[src/rtl/divider_pkg.sv]
// Shared register map, control/status bit positions and FSM encoding
// for the memory-mapped divider peripheral.
package divider_pkg;

    localparam logic [4:0] ADDR_A      = 5'h04;
    localparam logic [4:0] ADDR_B      = 5'h08;
    localparam logic [4:0] ADDR_CTRL   = 5'h0C;
    localparam logic [4:0] ADDR_QUOT   = 5'h10;
    localparam logic [4:0] ADDR_STATUS = 5'h14;
    localparam logic [4:0] ADDR_REM    = 5'h18;

    localparam int CTRL_START  = 0;
    localparam int CTRL_SIGNED = 1;
    localparam int CTRL_IRQ_EN = 2;

    localparam int STAT_DONE = 0;
    localparam int STAT_BUSY = 1;
    localparam int STAT_DBZ  = 2;

    typedef enum logic [2:0] {
        ST_IDLE = 3'd0,
        ST_LOAD = 3'd1,
        ST_CALC = 3'd2,
        ST_FIX  = 3'd3,
        ST_DONE = 3'd4
    } div_state_t;

endpackage

[src/rtl/div_core.sv]
// Iterative radix-2 restoring divider, one quotient bit per cycle.
// Captures operands in LOAD, so later register writes cannot disturb a run.
//
// state | meaning
// IDLE  | no result yet since reset, waiting for start
// LOAD  | capture operands and mode, catch divide-by-zero
// CALC  | WIDTH shift/subtract iterations on magnitudes
// FIX   | apply quotient/remainder signs, publish result
// DONE  | result valid and held, waiting for next start
module div_core
    import divider_pkg::*;
#(
    parameter int WIDTH = 16
) (
    input  logic             clk,
    input  logic             rst,
    input  logic             start,
    input  logic             signed_mode,
    input  logic [WIDTH-1:0] a,
    input  logic [WIDTH-1:0] b,
    output logic [WIDTH-1:0] quot,
    output logic [WIDTH-1:0] rem,
    output logic             busy,
    output logic             done,
    output logic             dbz
);

    localparam int CNT_W = (WIDTH > 2) ? $clog2(WIDTH) : 1;

    div_state_t       state;
    logic [WIDTH-1:0] divisor;
    logic [WIDTH-1:0] quo;
    logic [WIDTH-1:0] part;
    logic [CNT_W-1:0] cnt;
    logic             neg_q;
    logic             neg_r;

    logic             a_neg;
    logic             b_neg;
    logic [WIDTH-1:0] a_mag;
    logic [WIDTH-1:0] b_mag;
    logic [WIDTH:0]   sh;
    logic             ge;
    logic [WIDTH-1:0] part_nxt;
    logic [WIDTH-1:0] quo_nxt;

    function automatic logic [WIDTH-1:0] negate(input logic [WIDTH-1:0] v);
        return ~v + WIDTH'(1);
    endfunction

    // Magnitude of -2^(WIDTH-1) is 2^(WIDTH-1), still representable unsigned,
    // so the overflow case wraps back to A after sign fix-up.
    always_comb begin
        a_neg    = signed_mode & a[WIDTH-1];
        b_neg    = signed_mode & b[WIDTH-1];
        a_mag    = a_neg ? negate(a) : a;
        b_mag    = b_neg ? negate(b) : b;
        sh       = {part, quo[WIDTH-1]};
        ge       = (sh >= {1'b0, divisor});
        part_nxt = ge ? (sh[WIDTH-1:0] - divisor) : sh[WIDTH-1:0];
        quo_nxt  = {quo[WIDTH-2:0], ge};
    end

    always_ff @(posedge clk) begin
        if (!rst) begin
            state   <= ST_IDLE;
            divisor <= '0;
            quo     <= '0;
            part    <= '0;
            cnt     <= '0;
            neg_q   <= 1'b0;
            neg_r   <= 1'b0;
            quot    <= '0;
            rem     <= '0;
            busy    <= 1'b0;
            done    <= 1'b0;
            dbz     <= 1'b0;
        end else begin
            case (state)
                ST_IDLE, ST_DONE: begin
                    if (start) begin
                        state <= ST_LOAD;
                        busy  <= 1'b1;
                        done  <= 1'b0;
                        dbz   <= 1'b0;
                    end
                end
                ST_LOAD: begin
                    neg_q <= a_neg ^ b_neg;
                    neg_r <= a_neg;
                    if (b == '0) begin
                        quot  <= '1;
                        rem   <= a;
                        dbz   <= 1'b1;
                        done  <= 1'b1;
                        busy  <= 1'b0;
                        state <= ST_DONE;
                    end else begin
                        divisor <= b_mag;
                        quo     <= a_mag;
                        part    <= '0;
                        cnt     <= CNT_W'(WIDTH - 1);
                        state   <= ST_CALC;
                    end
                end
                ST_CALC: begin
                    part <= part_nxt;
                    quo  <= quo_nxt;
                    if (cnt == '0) begin
                        state <= ST_FIX;
                    end else begin
                        cnt <= cnt - CNT_W'(1);
                    end
                end
                ST_FIX: begin
                    quot  <= neg_q ? negate(quo) : quo;
                    rem   <= neg_r ? negate(part) : part;
                    done  <= 1'b1;
                    busy  <= 1'b0;
                    state <= ST_DONE;
                end
                default: state <= ST_IDLE;
            endcase
        end
    end

endmodule

[src/rtl/peripheral_divider_param.sv]
// Bus-facing divider peripheral: register file, address decode, registered
// read data and level interrupt around the iterative div_core.
module peripheral_divider_param
    import divider_pkg::*;
#(
    parameter int WIDTH  = 16,
    parameter int DOUT_W = 32
) (
    input  logic              clk,
    input  logic              rst,
    input  logic [WIDTH-1:0]  d_in,
    input  logic              cs,
    input  logic [4:0]        addr,
    input  logic              rd,
    input  logic              wr,
    output logic [DOUT_W-1:0] d_out,
    output logic              irq
);

    logic [WIDTH-1:0]  a_reg;
    logic [WIDTH-1:0]  b_reg;
    logic              ctrl_signed;
    logic              ctrl_irq_en;
    logic [WIDTH-1:0]  quot;
    logic [WIDTH-1:0]  rem;
    logic              busy;
    logic              done;
    logic              dbz;

    logic              wr_en;
    logic              rd_en;
    logic [2:0]        ctrl_wr;
    logic              core_start;
    logic [2:0]        ctrl_rd;
    logic [2:0]        status_rd;
    logic [DOUT_W-1:0] rd_val;

    assign wr_en      = cs & wr;
    assign rd_en      = cs & rd;
    assign ctrl_wr    = 3'(d_in);
    // The core decides whether a start is accepted; it ignores it while busy.
    assign core_start = wr_en && (addr == ADDR_CTRL) && ctrl_wr[CTRL_START];
    assign irq        = done & ctrl_irq_en;

    div_core #(.WIDTH(WIDTH)) u_core (
        .clk         (clk),
        .rst         (rst),
        .start       (core_start),
        .signed_mode (ctrl_signed),
        .a           (a_reg),
        .b           (b_reg),
        .quot        (quot),
        .rem         (rem),
        .busy        (busy),
        .done        (done),
        .dbz         (dbz)
    );

    always_ff @(posedge clk) begin
        if (!rst) begin
            a_reg       <= '0;
            b_reg       <= '0;
            ctrl_signed <= 1'b0;
            ctrl_irq_en <= 1'b0;
        end else if (wr_en) begin
            case (addr)
                ADDR_A:    a_reg <= d_in;
                ADDR_B:    b_reg <= d_in;
                ADDR_CTRL: begin
                    ctrl_signed <= ctrl_wr[CTRL_SIGNED];
                    ctrl_irq_en <= ctrl_wr[CTRL_IRQ_EN];
                end
                default: ;
            endcase
        end
    end

    // Read mux sees register values from before any same-edge write.
    always_comb begin
        ctrl_rd                = '0;
        ctrl_rd[CTRL_SIGNED]   = ctrl_signed;
        ctrl_rd[CTRL_IRQ_EN]   = ctrl_irq_en;
        status_rd              = '0;
        status_rd[STAT_DONE]   = done;
        status_rd[STAT_BUSY]   = busy;
        status_rd[STAT_DBZ]    = dbz;
        rd_val                 = '0;
        case (addr)
            ADDR_A:      rd_val = DOUT_W'(a_reg);
            ADDR_B:      rd_val = DOUT_W'(b_reg);
            ADDR_CTRL:   rd_val = DOUT_W'(ctrl_rd);
            ADDR_STATUS: rd_val = DOUT_W'(status_rd);
            ADDR_QUOT: begin
                if (ctrl_signed) rd_val = DOUT_W'($signed(quot));
                else             rd_val = DOUT_W'(quot);
            end
            ADDR_REM: begin
                if (ctrl_signed) rd_val = DOUT_W'($signed(rem));
                else             rd_val = DOUT_W'(rem);
            end
            default: rd_val = '0;
        endcase
    end

    always_ff @(posedge clk) begin
        if (!rst) begin
            d_out <= '0;
        end else if (rd_en) begin
            d_out <= rd_val;
        end
    end

endmodule

[config.mk]
export PLATFORM = asap7
export DESIGN_NAME = peripheral_divider_param
export DESIGN_NICKNAME = d
export VERILOG_FILES = /design/src/rtl/divider_pkg.sv /design/src/rtl/div_core.sv /design/src/rtl/peripheral_divider_param.sv
export SDC_FILE = /design/constraint.sdc
export NUM_CORES = 1
export LEC_CHECK = 0
export BUFFER_PORTS_ARGS = -buffer_cell BUFx2_ASAP7_75t_R
export CORE_ASPECT_RATIO = 0.8
export CORE_MARGIN = 0.75
export CORE_UTILIZATION = 62
export CORNER = TC
export DETAILED_ROUTE_END_ITERATION = 8
export PLACE_DENSITY = 0.83
export REMOVE_ABC_BUFFERS = 1
export SETUP_SLACK_MARGIN = 30.0
export SLEW_MARGIN = 0
export SYNTH_ARGS = -nofsm -noshare
export SYNTH_HDL_FRONTEND = slang
export SYNTH_SLANG_ARGS = --single-unit
[constraint.sdc]
# times in ps, capacitances in fF
create_clock -name clk -period 470 [get_ports clk]
set_input_delay 47 -clock clk [delete_from_list [all_inputs] [get_ports clk]]
set_output_delay 47 -clock clk [all_outputs]
set_load 1 [all_outputs]
==> results of run 1 <==
[worst paths after layout]
| check | startpoint | endpoint | slack, ps | cells past startpoint |
|---|---|---|---|---|
| worst max-delay path | b_reg[1]$_SDFFE_PN0P_ | u_core.quo[15]$_SDFFE_PN0P_ | 40 | 10 |
| worst min-delay path | d_in[10] | a_reg[10]$_SDFFE_PN0P_ | 12 | 3 |
| worst max register to register | b_reg[1]$_SDFFE_PN0P_ | u_core.quo[15]$_SDFFE_PN0P_ | 40 | 10 |
| worst min register to register | u_core.rem[3]$_SDFFE_PN0P_ | u_core.rem[3]$_SDFFE_PN0P_ | 61 | 1 |
[repair_timing]
action                                 4_1_cts  5_1_grt
setup endpoints to repair                    2        5
endpoints found under the hold margin       34        0
resized for setup                            1        4
cloned                                       0        0
pin swaps                                    0        0
hold buffers                                16        0
[kinds of logic (layout without fill, tap and decap cells)]
group	count (synthesis)	count (layout)	synth area share [%]
AO/OA/AOI/OAI	313	313	30.1
AND/OR/NAND/NOR	256	256	18.5
buffers and inverters	153	181	8.03
flip-flops	143	143	32.6
XOR/XNOR	81	81	10.2
adder cells (fa/ha/maj)	5	5	0.569
[through the flow]
step / std cells / utilization [%] / cell area (um2) / hold slack [ps] / total power [mW]
2_1_floorplan: 861 / - / 121 / 50.1 / 0.402
5_1_grt: 1073 / 66.5 / 135 / 7.71 / 0.781
3_5_place_dp: 1027 / 63.3 / 129 / 58.5 / 0.416
3_3_place_gp: 1027 / 63.3 / 129 / 57.6 / 0.416
4_1_cts: 1073 / 66.5 / 135 / 10.8 / 0.768
6_report: 1073 / 66.5 / 135 / 11.5 / 0.769
[report_power, final]
| part | switching (mW) | leakage (nW) | total, mW | internal [mW] |
|---|---|---|---|---|
| clock | 0.147 | 7.70 | 0.362 | 0.215 |
| combinational | 0.0213 | 103 | 0.0383 | 0.0170 |
| sequential | 0.00268 | 31.4 | 0.369 | 0.366 |
| total | 0.171 | 142 | 0.769 | 0.598 |
[final cells by class]
| cell class | count | share of cell area [%] |
|---|---|---|
| multi-input combinational | 655 | 56.2 |
| clock buffer | 23 | 3.50 |
| clock inverter | 7 | 0.398 |
| sequential | 143 | 30.8 |
| timing repair buffer | 88 | 5.08 |
| tap | 94 | 2.02 |
| inverter | 63 | 2.05 |
[placed cells by master, fill, tap and decap left out, types with 17 or more instances in the layout]
master    netlist  layout
NOR2x1         31      31
OR3x1          43      43
DFFHQNx1      143     143
OAI22x1        28      28
AO32x1         17      17
OA211x2        96      96
AND2x2         24      24
INVx1          63      62
BUFx2          70      74
AND3x1         27      27
XNOR2x2        67      67
OA21x2         42      42
AO21x1         45      45
NAND2x1        82      82
OAI21x1        17      17
BUFx10          0      20
[worst reg2reg max path, delay by kind of cell (launching register included)]
kind	cells	stage delay, ps
and+or+nand+nor	6	214
AOI/OAI and AO/OA	3	92
DFF	1	68
buffers and inverters	1	38
[routing by layer]
metal	wire, um	GRT usage, %
M7	0	0
M6	0	0
M5	29	1.79
M4	313	3.07
M3	1260	24.4
M2	1030	32.6
==> impl_metrics.py, run 1 <==
metrics = {
    "outcome": {
        "outcome": "completed",
    },
    "die": {
        "core-area_um2": 204,
        "dieArea_um2": 252,
        "initial_core_util_pct": 62.9,
        "die_x_um": 17.6,
        "io_pins": 59,
        "dieHeight_um": 14.4,
        "row_count": 47,
    },
    "clocking": {
        "cts.sinks": 143,
        "worstSkewPairLatency_ps": 87,
        "clockBufferDepth": 2,
        "cts_made_buffers": 17,
        "tritoncts": "done",
        "htree_levels": 4,
        "cts_setup_buffers": 0,
        "cts_root_buf": "BUFx4",
        "clk_pin_slew_ps": 15,
    },
    "finish": {
        "multiInputGateArea_um2": 76.1,
        "drive_gt1_share_pct": 42.4,
        "syn2layout_area_growth_pct": 5.77,
        "largest_reg_flops": 17,
        "regMostFlops": "d_out",
        "ff_latch_area_um2": 41.7,
        "diodes": 0,
        "layout.nets": 995,
        "n_fill_cell": 981,
    },
    "drt": {
        "ant_nets": 0,
        "vias_per_cell": 8.51,
        "wl_mm": 2.63,
        "remaining_drc_errors": 0,
        "dr_total_vias": 9126,
        "initialDrtViolationCount": 252,
        "routedWlPerCell_um": 2.45,
        "firstDrtPassIters": 4,
    },
    "setup_path": {
        "cpPeakStageDelay_ps": 68,
        "end_kind": "register",
        "crit_path_frequent_cell": "AND3x2",
        "crit_chain": "AND3x2, AND2x4, AND3x2, AND3x2, AND4x1, AO21x2, BUFx4f, NAND2x2, OA22x2, AOI21x1",
        "crit_buf_inv": 1,
        "slowest_stage": "DFFHQNx1",
        "start_kind": "register",
        "crit_type": "reg2reg",
        "cp.required_ps": 536,
        "cp_max_fo": 19,
        "path_delay_family": "simple AND/OR/NAND/NOR gates",
        "crit_arrival_ps": 496,
    },
    "sta": {
        "skew_ps": 8.32,
        "tns_ps": 0,
        "rsz0062_at_grt": "no",
        "tightestPinTransition_ps": 270,
        "fin_crit_ps": 430,
        "hold_violations": 0,
        "finalSetupViolations": 0,
        "period_share_pct": 91.6,
        "slew_viol_final": 0,
        "max_freq_ghz": 2.32,
        "relSlewSlack_pct": 15.7,
        "setup_ws_ps": 39.6,
    },
    "yosys": {
        "seq_area_frac_synth_pct": 32.6,
        "yosysTopAreaCell": "DFFHQNx1",
        "synthArstFlopShare_pct": 0,
        "synth_area_per_cell_um2": 0.135,
        "synth-seq-cells": 143,
        "netlist_area_um2": 128,
        "synthFlopType": "DFFHQNx1",
        "synth.most_common_cell": "DFFHQNx1",
        "ys_top_cells_by_count": "DFFHQNx1, OA211x2, NAND2x1",
        "ys_top_cells_by_area": "DFFHQNx1, OA211x2, XNOR2x2",
        "yosysTopAreaCellShare_pct": 32.6,
        "syn_inst": 951,
        "synth.yosys.warnings": 1,
        "ys_types": 46,
    },
    "global_routing": {
        "grt_pass1_wl_mm": 4.11,
        "overflow": 0,
        "grt_pass1_vias": 8006,
        "grt_start_max_net_pins": 89,
        "grt.total_usage_pct": 12.7,
    },
    "placement": {
        "dp_worst_setup_slack_ps": 36.2,
        "io_buffers": 58,
        "detailed_place_hpwl_mm": 1.84,
        "gp_congestion": 0.601,
    },
    "power": {
        "p_leak_nw": 142,
        "power_density_nw_per_um2": 5680,
        "vdd_drop_max_v": 0.00535,
    },
    "run": {
        "cap_violations": 0,
    },
    "hold_path": {
        "hp-class": "in2reg",
    },
}
(Power assumes the default switching activity.)
==> run 2, diff against run 1 <==
- SYNTH_HIERARCHICAL: unset -> 1
- SYNTH_MINIMUM_KEEP_SIZE: unset -> 0
==> impl_metrics.py, run 2 <==
metrics = {
    "setup_path": {
        "path_delay_family": "simple AND/OR/NAND/NOR gates",
        "slowest_stage": "OR5x1",
        "crit_chain": "INVx1, OR5x1, OR5x1, OR3x1, OR3x1, OA21x2, OR3x2, BUFx10, AO221x1, OA211x2",
        "start_kind": "register",
        "crit_arrival_ps": 515,
        "cpPeakStageDelay_ps": 56,
        "cp.required_ps": 548,
        "crit_buf_inv": 2,
        "cp_max_fo": 5,
        "crit_type": "reg2reg",
        "end_kind": "register",
    },
    "sta": {
        "worst_hold_slack_ps": 8.09,
        "skew_ps": 9.35,
        "period_share_pct": 92.9,
        "finalSetupViolations": 0,
        "max_freq_ghz": 2.29,
        "tightestPinTransition_ps": 208,
        "relSlewSlack_pct": 35.1,
        "tns_ps": 0,
        "fin_crit_ps": 437,
        "rsz0062_at_grt": "no",
        "setup_ws_ps": 33.2,
        "hold_violations": 0,
        "slew_viol_final": 0,
    },
    "drt": {
        "firstDrtPassIters": 4,
        "routedWlPerCell_um": 2.47,
        "wl_m2_mm": 1.09,
        "wl_mm": 2.91,
        "dr_total_vias": 9719,
        "remaining_drc_errors": 0,
        "dr_wl_m3_mm": 1.38,
        "ant_nets": 0,
        "vias_per_cell": 8.24,
        "m4_length_um": 403,
        "initialDrtViolationCount": 227,
    },
    "yosys": {
        "synth-seq-cells": 143,
        "yosysTopAreaCell": "DFFHQNx1",
        "syn_inst": 1020,
        "synth.yosys.warnings": 33,
        "synthFlopType": "DFFHQNx1",
        "netlist_area_um2": 131,
        "synth.most_common_cell": "DFFHQNx1",
        "ys_types": 41,
        "ys_top_cells_by_area": "DFFHQNx1, XNOR2x2, OA211x2",
        "synth_area_per_cell_um2": 0.128,
        "synthArstFlopShare_pct": 0,
        "ys_top_cells_by_count": "DFFHQNx1, INVx1, NAND2x1",
        "yosysTopAreaCellShare_pct": 31.9,
        "seq_area_frac_synth_pct": 31.9,
    },
    "run": {
        "cap_violations": 0,
    },
    "clocking": {
        "htree_levels": 4,
        "clk_pin_slew_ps": 18,
        "cts_root_buf": "BUFx4",
        "cts_made_buffers": 17,
        "worstSkewPairLatency_ps": 88,
        "tritoncts": "done",
        "cts.sinks": 143,
        "clockBufferDepth": 2,
    },
    "finish": {
        "instances_no_fill": 1180,
        "final_area_um2": 143,
        "diodes": 0,
        "syn2layout_area_growth_pct": 9.69,
        "layout.nets": 1100,
        "largest_reg_flops": 17,
        "regMostFlops": "d_out",
        "post-route-util_pct": 69.8,
        "layout_common_cells": "DFFHQNx1, INVx1, NAND2x1",
        "n_fill_cell": 1038,
        "final_common_cell": "DFFHQNx1",
        "drive_gt1_share_pct": 45.3,
    },
    "placement": {
        "io_buffers": 58,
        "dp.cells": 1117,
        "dp_worst_setup_slack_ps": 15.6,
        "placed_area_um2": 134,
        "detailed_place_hpwl_mm": 1.99,
        "gp_congestion": 0.591,
    },
    "global_routing": {
        "grt_pass1_vias": 8508,
        "grt_pass1_wl_mm": 4.42,
        "grt.total_usage_pct": 13.5,
        "grt_start_max_net_pins": 73,
        "overflow": 0,
    },
    "die": {
        "core-area_um2": 206,
        "initial_core_util_pct": 63.6,
        "row_count": 47,
        "io_pins": 59,
        "dieArea_um2": 257,
        "dieHeight_um": 14.5,
        "die_x_um": 17.7,
    },
    "power": {
        "vdd_drop_max_v": 0.00442,
        "p_leak_nw": 157,
        "power_density_nw_per_um2": 5650,
        "power_mw": 0.810,
    },
    "outcome": {
        "outcome": "completed",
    },
    "hold_path": {
        "hp-class": "in2reg",
    },
}
==> run 2: cell types whose count changed after synthesis, sizes merged, moves of 7 or more <==
cell | previous run | this run
AO21 | 46 | 55
OA211 | 96 | 75
AND2 | 25 | 47
OAI21 | 17 | 10
OAI22 | 28 | 6
XOR2 | 12 | 5
AO222 | 1 | 14
AO221 | 4 | 12
BUF | 90 | 81
INV | 63 | 124
OA21 | 42 | 78
OR3 | 43 | 21
XNOR2 | 69 | 79
NOR2 | 40 | 29
==> run 2: layout make-up <==
cell class | count | area [um2] | area share [%]
Clock buffer | 20 | 4.68 | 3.26
Tap cell | 94 | 2.74 | 1.91
Clock inverter | 12 | 1.92 | 1.34
Sequential cell | 143 | 41.7 | 29.1
Multi-Input combinational cell | 672 | 77.4 | 54.0
Inverter | 124 | 5.48 | 3.82
Timing Repair Buffer | 115 | 9.48 | 6.61
==> run 2: final timing paths <==
| path | startpoint | endpoint | slack (ps) | depth (start not counted) |
|---|---|---|---|---|
| worst min-delay path | d_in[10] | a_reg[10]$_SDFFE_PN0P_ | 8 | 3 |
| worst max-delay path | b_reg[0]$_SDFFE_PN0P_ | u_core/rem[14]$_SDFFE_PN0P_ | 33 | 10 |
| worst min register to register | u_core/rem[6]$_SDFFE_PN0P_ | u_core/rem[6]$_SDFFE_PN0P_ | 59 | 1 |
| worst max register to register | b_reg[0]$_SDFFE_PN0P_ | u_core/rem[14]$_SDFFE_PN0P_ | 33 | 10 |
==> run 2: worst register-to-register path: stages (launching register included) <==
cell and delay, ps:
DFFHQNx1 55, INVx1 14, OR5x1 56, OR5x1 56, OR3x1 37, OR3x1 42, OA21x2 31, OR3x2 45
BUFx10 30, AO221x1 30, OA211x2 35
==> run 2: what timing repair did <==
action	in CTS	in global routing
setup buffers	8	5
resized for setup	5	2
hold endpoints to repair	34	0
hold buffers	16	0
gates cloned	2	0
setup endpoints to repair	23	34
pin swaps	2	4
==> run 2: layer usage <==
| layer | GRT usage [%] | share of wire, % |
|---|---|---|
| M7 | 0 | 0 |
| M6 | 0 | 0 |
| M5 | 1.79 | 1.2 |
| M4 | 4.52 | 14 |
| M3 | 26.7 | 48 |
| M2 | 32.3 | 37 |
==> run 2: cell families (layout without fill, tap and decap cells) <==
logic type / count (synthesis) / after routing / share of synthesized area [%]
compound gates: 323 / 323 / 29.9
xor+xnor: 84 / 84 / 10.3
fa+ha+maj: 8 / 8 / 0.859
buf+inv: 205 / 271 / 8.98
flops: 143 / 143 / 31.9
simple gates: 257 / 257 / 18.0
==> run 2: where the power goes <==
group	internal [mW]	switching, mW
registers	0.365	0.00129
logic	0.0199	0.0235
clock network	0.229	0.172
total	0.613	0.197
==> run 3, diff against run 2 <==
- MAX_ROUTING_LAYER: unset -> M5
==> impl_metrics.py, run 3 (synthesized netlist as in run 2, its figures left out) <==
metrics = {
    "setup_path": {
        "cp_max_fo": 10,
        "start_kind": "register",
        "slowest_stage": "DFFHQNx1",
        "crit_arrival_ps": 514,
        "end_kind": "register",
        "crit_type": "reg2reg",
        "crit_chain": "INVx1, OR5x1, OR5x1, OR3x1, OR3x1, OA21x2, OR3x1, BUFx10, AO221x1, OA211x2",
        "cpPeakStageDelay_ps": 57,
        "crit_path_frequent_cell": "OR3x1",
        "cp.required_ps": 546,
    },
    "finish": {
        "syn2layout_area_growth_pct": 9.39,
        "ff_latch_area_um2": 41.7,
        "regMostFlops": "d_out",
        "largest_reg_flops": 17,
        "layout.nets": 1097,
        "diodes": 0,
        "post-route-util_pct": 69.6,
        "multiInputGateArea_um2": 77.4,
        "drive_gt1_share_pct": 45.2,
        "final_common_cell": "DFFHQNx1",
        "n_fill_cell": 990,
        "layout_common_cells": "DFFHQNx1, INVx1, NAND2x1",
        "final_area_um2": 143,
    },
    "sta": {
        "tightestPinTransition_ps": 202,
        "period_share_pct": 93.0,
        "worst_hold_slack_ps": 12.1,
        "setup_ws_ps": 32.7,
        "relSlewSlack_pct": 36.8,
        "fin_crit_ps": 437,
        "rsz0062_at_grt": "no",
        "finalSetupViolations": 0,
        "max_freq_ghz": 2.29,
        "skew_ps": 6.26,
        "hold_violations": 0,
        "slew_viol_final": 0,
    },
    "placement": {
        "gp_congestion": 0.664,
        "dp_worst_setup_slack_ps": 7.44,
        "io_buffers": 58,
        "placed_area_um2": 134,
        "detailed_place_hpwl_mm": 1.97,
    },
    "clocking": {
        "cts.sinks": 143,
        "tritoncts": "done",
        "htree_levels": 4,
        "cts_root_buf": "BUFx4",
        "cts_made_buffers": 17,
        "worstSkewPairLatency_ps": 86,
        "clockBufferDepth": 2,
        "clk_pin_slew_ps": 17,
    },
    "drt": {
        "ant_nets": 0,
        "wl_mm": 2.92,
        "remaining_drc_errors": 0,
        "vias_per_cell": 8.32,
        "firstDrtPassIters": 4,
        "dr_total_vias": 9798,
        "initialDrtViolationCount": 281,
        "routedWlPerCell_um": 2.48,
    },
    "global_routing": {
        "grt_pass1_vias": 8441,
        "grt_pass1_wl_mm": 4.47,
        "overflow": 0,
        "grt.total_usage_pct": 17.8,
        "grt_start_max_net_pins": 68,
    },
    "die": {
        "initial_core_util_pct": 63.6,
        "die_x_um": 17.7,
        "dieArea_um2": 257,
        "core-area_um2": 206,
        "dieHeight_um": 14.5,
        "row_count": 47,
        "io_pins": 59,
    },
    "run": {
        "cap_violations": 0,
    },
    "hold_path": {
        "hp-class": "in2reg",
    },
    "power": {
        "vdd_drop_max_v": 0.00558,
        "power_density_nw_per_um2": 5870,
        "power_mw": 0.840,
        "p_leak_nw": 157,
    },
    "outcome": {
        "outcome": "completed",
    },
}
-- run 3: changes by cell type in the layout (fill, tap and decap cells not counted), sizes merged --
cell	change
BUF	+3
CKINVDC	-2
INV	-4
-- run 3: power breakdown --
part	switching [mW]	leakage, nW	internal, mW
logic	0.0238	116	0.0195
registers	0.00133	31.4	0.365
clock network	0.156	9.72	0.274
-- run 3: metal layers --
| metal | vias to the layer above | part of all wire (%) | wire, um | track usage, % |
|---|---|---|---|---|
| M7 | - | 0 | 0 | - |
| M6 | 0 | 0 | 0 | - |
| M5 | 0 | 1.1 | 32 | 1.74 |
| M4 | 50 | 14 | 405 | 4.55 |
| M3 | 784 | 47 | 1380 | 26.5 |
| M2 | 5304 | 38 | 1100 | 33.5 |
| M1 | 3660 | - | - | - |
-- run 3: layout make-up --
cell class | instances | area share [%]
clock buffers | 26 | 4.17
clock inverters | 6 | 0.520
inverters | 124 | 3.84
multi-input cells | 672 | 54.1
flip-flops and latches | 143 | 29.2
well taps | 94 | 1.92
repair buffers | 112 | 6.28
-- run 3: final timing paths --
kind                                   start                     endpoint  slack (ps)  cells past startpoint
hold reg to reg   u_core/rem[8]$_SDFFE_PN0P_   u_core/rem[8]$_SDFFE_PN0P_          59                      1
hold / removal                      d_in[10]       a_reg[10]$_SDFFE_PN0P_          12                      3
setup reg to reg       b_reg[1]$_SDFFE_PN0P_  u_core/rem[11]$_SDFFE_PN0P_          33                     10
setup / recovery       b_reg[1]$_SDFFE_PN0P_  u_core/rem[11]$_SDFFE_PN0P_          33                     10
-- run 3: stage by stage --
stage / instances / setup TNS (ps)
6_report: 1177 / 0
5_1_grt: 1177 / 0
4_1_cts: 1175 / 0
3_5_place_dp: 1118 / 0
3_3_place_gp: 1118 / 0
2_1_floorplan: 939 / -4611
-- run 3: repair_timing --
action,in CTS,in global routing
setup endpoints to repair,36,27
pin swaps,5,1
gates resized for setup,6,2
setup buffers,7,2
hold endpoints to repair,35,0
gates cloned,1,0
hold buffers,17,0
-- run 3: worst max-delay path, delay by kind of cell (launching register included) --
family / cells / cell delay (ps)
buffers and inverters: 2 / 48
and+or+nand+nor: 5 / 225
AOI/OAI and AO/OA: 3 / 97
DFF: 1 / 57
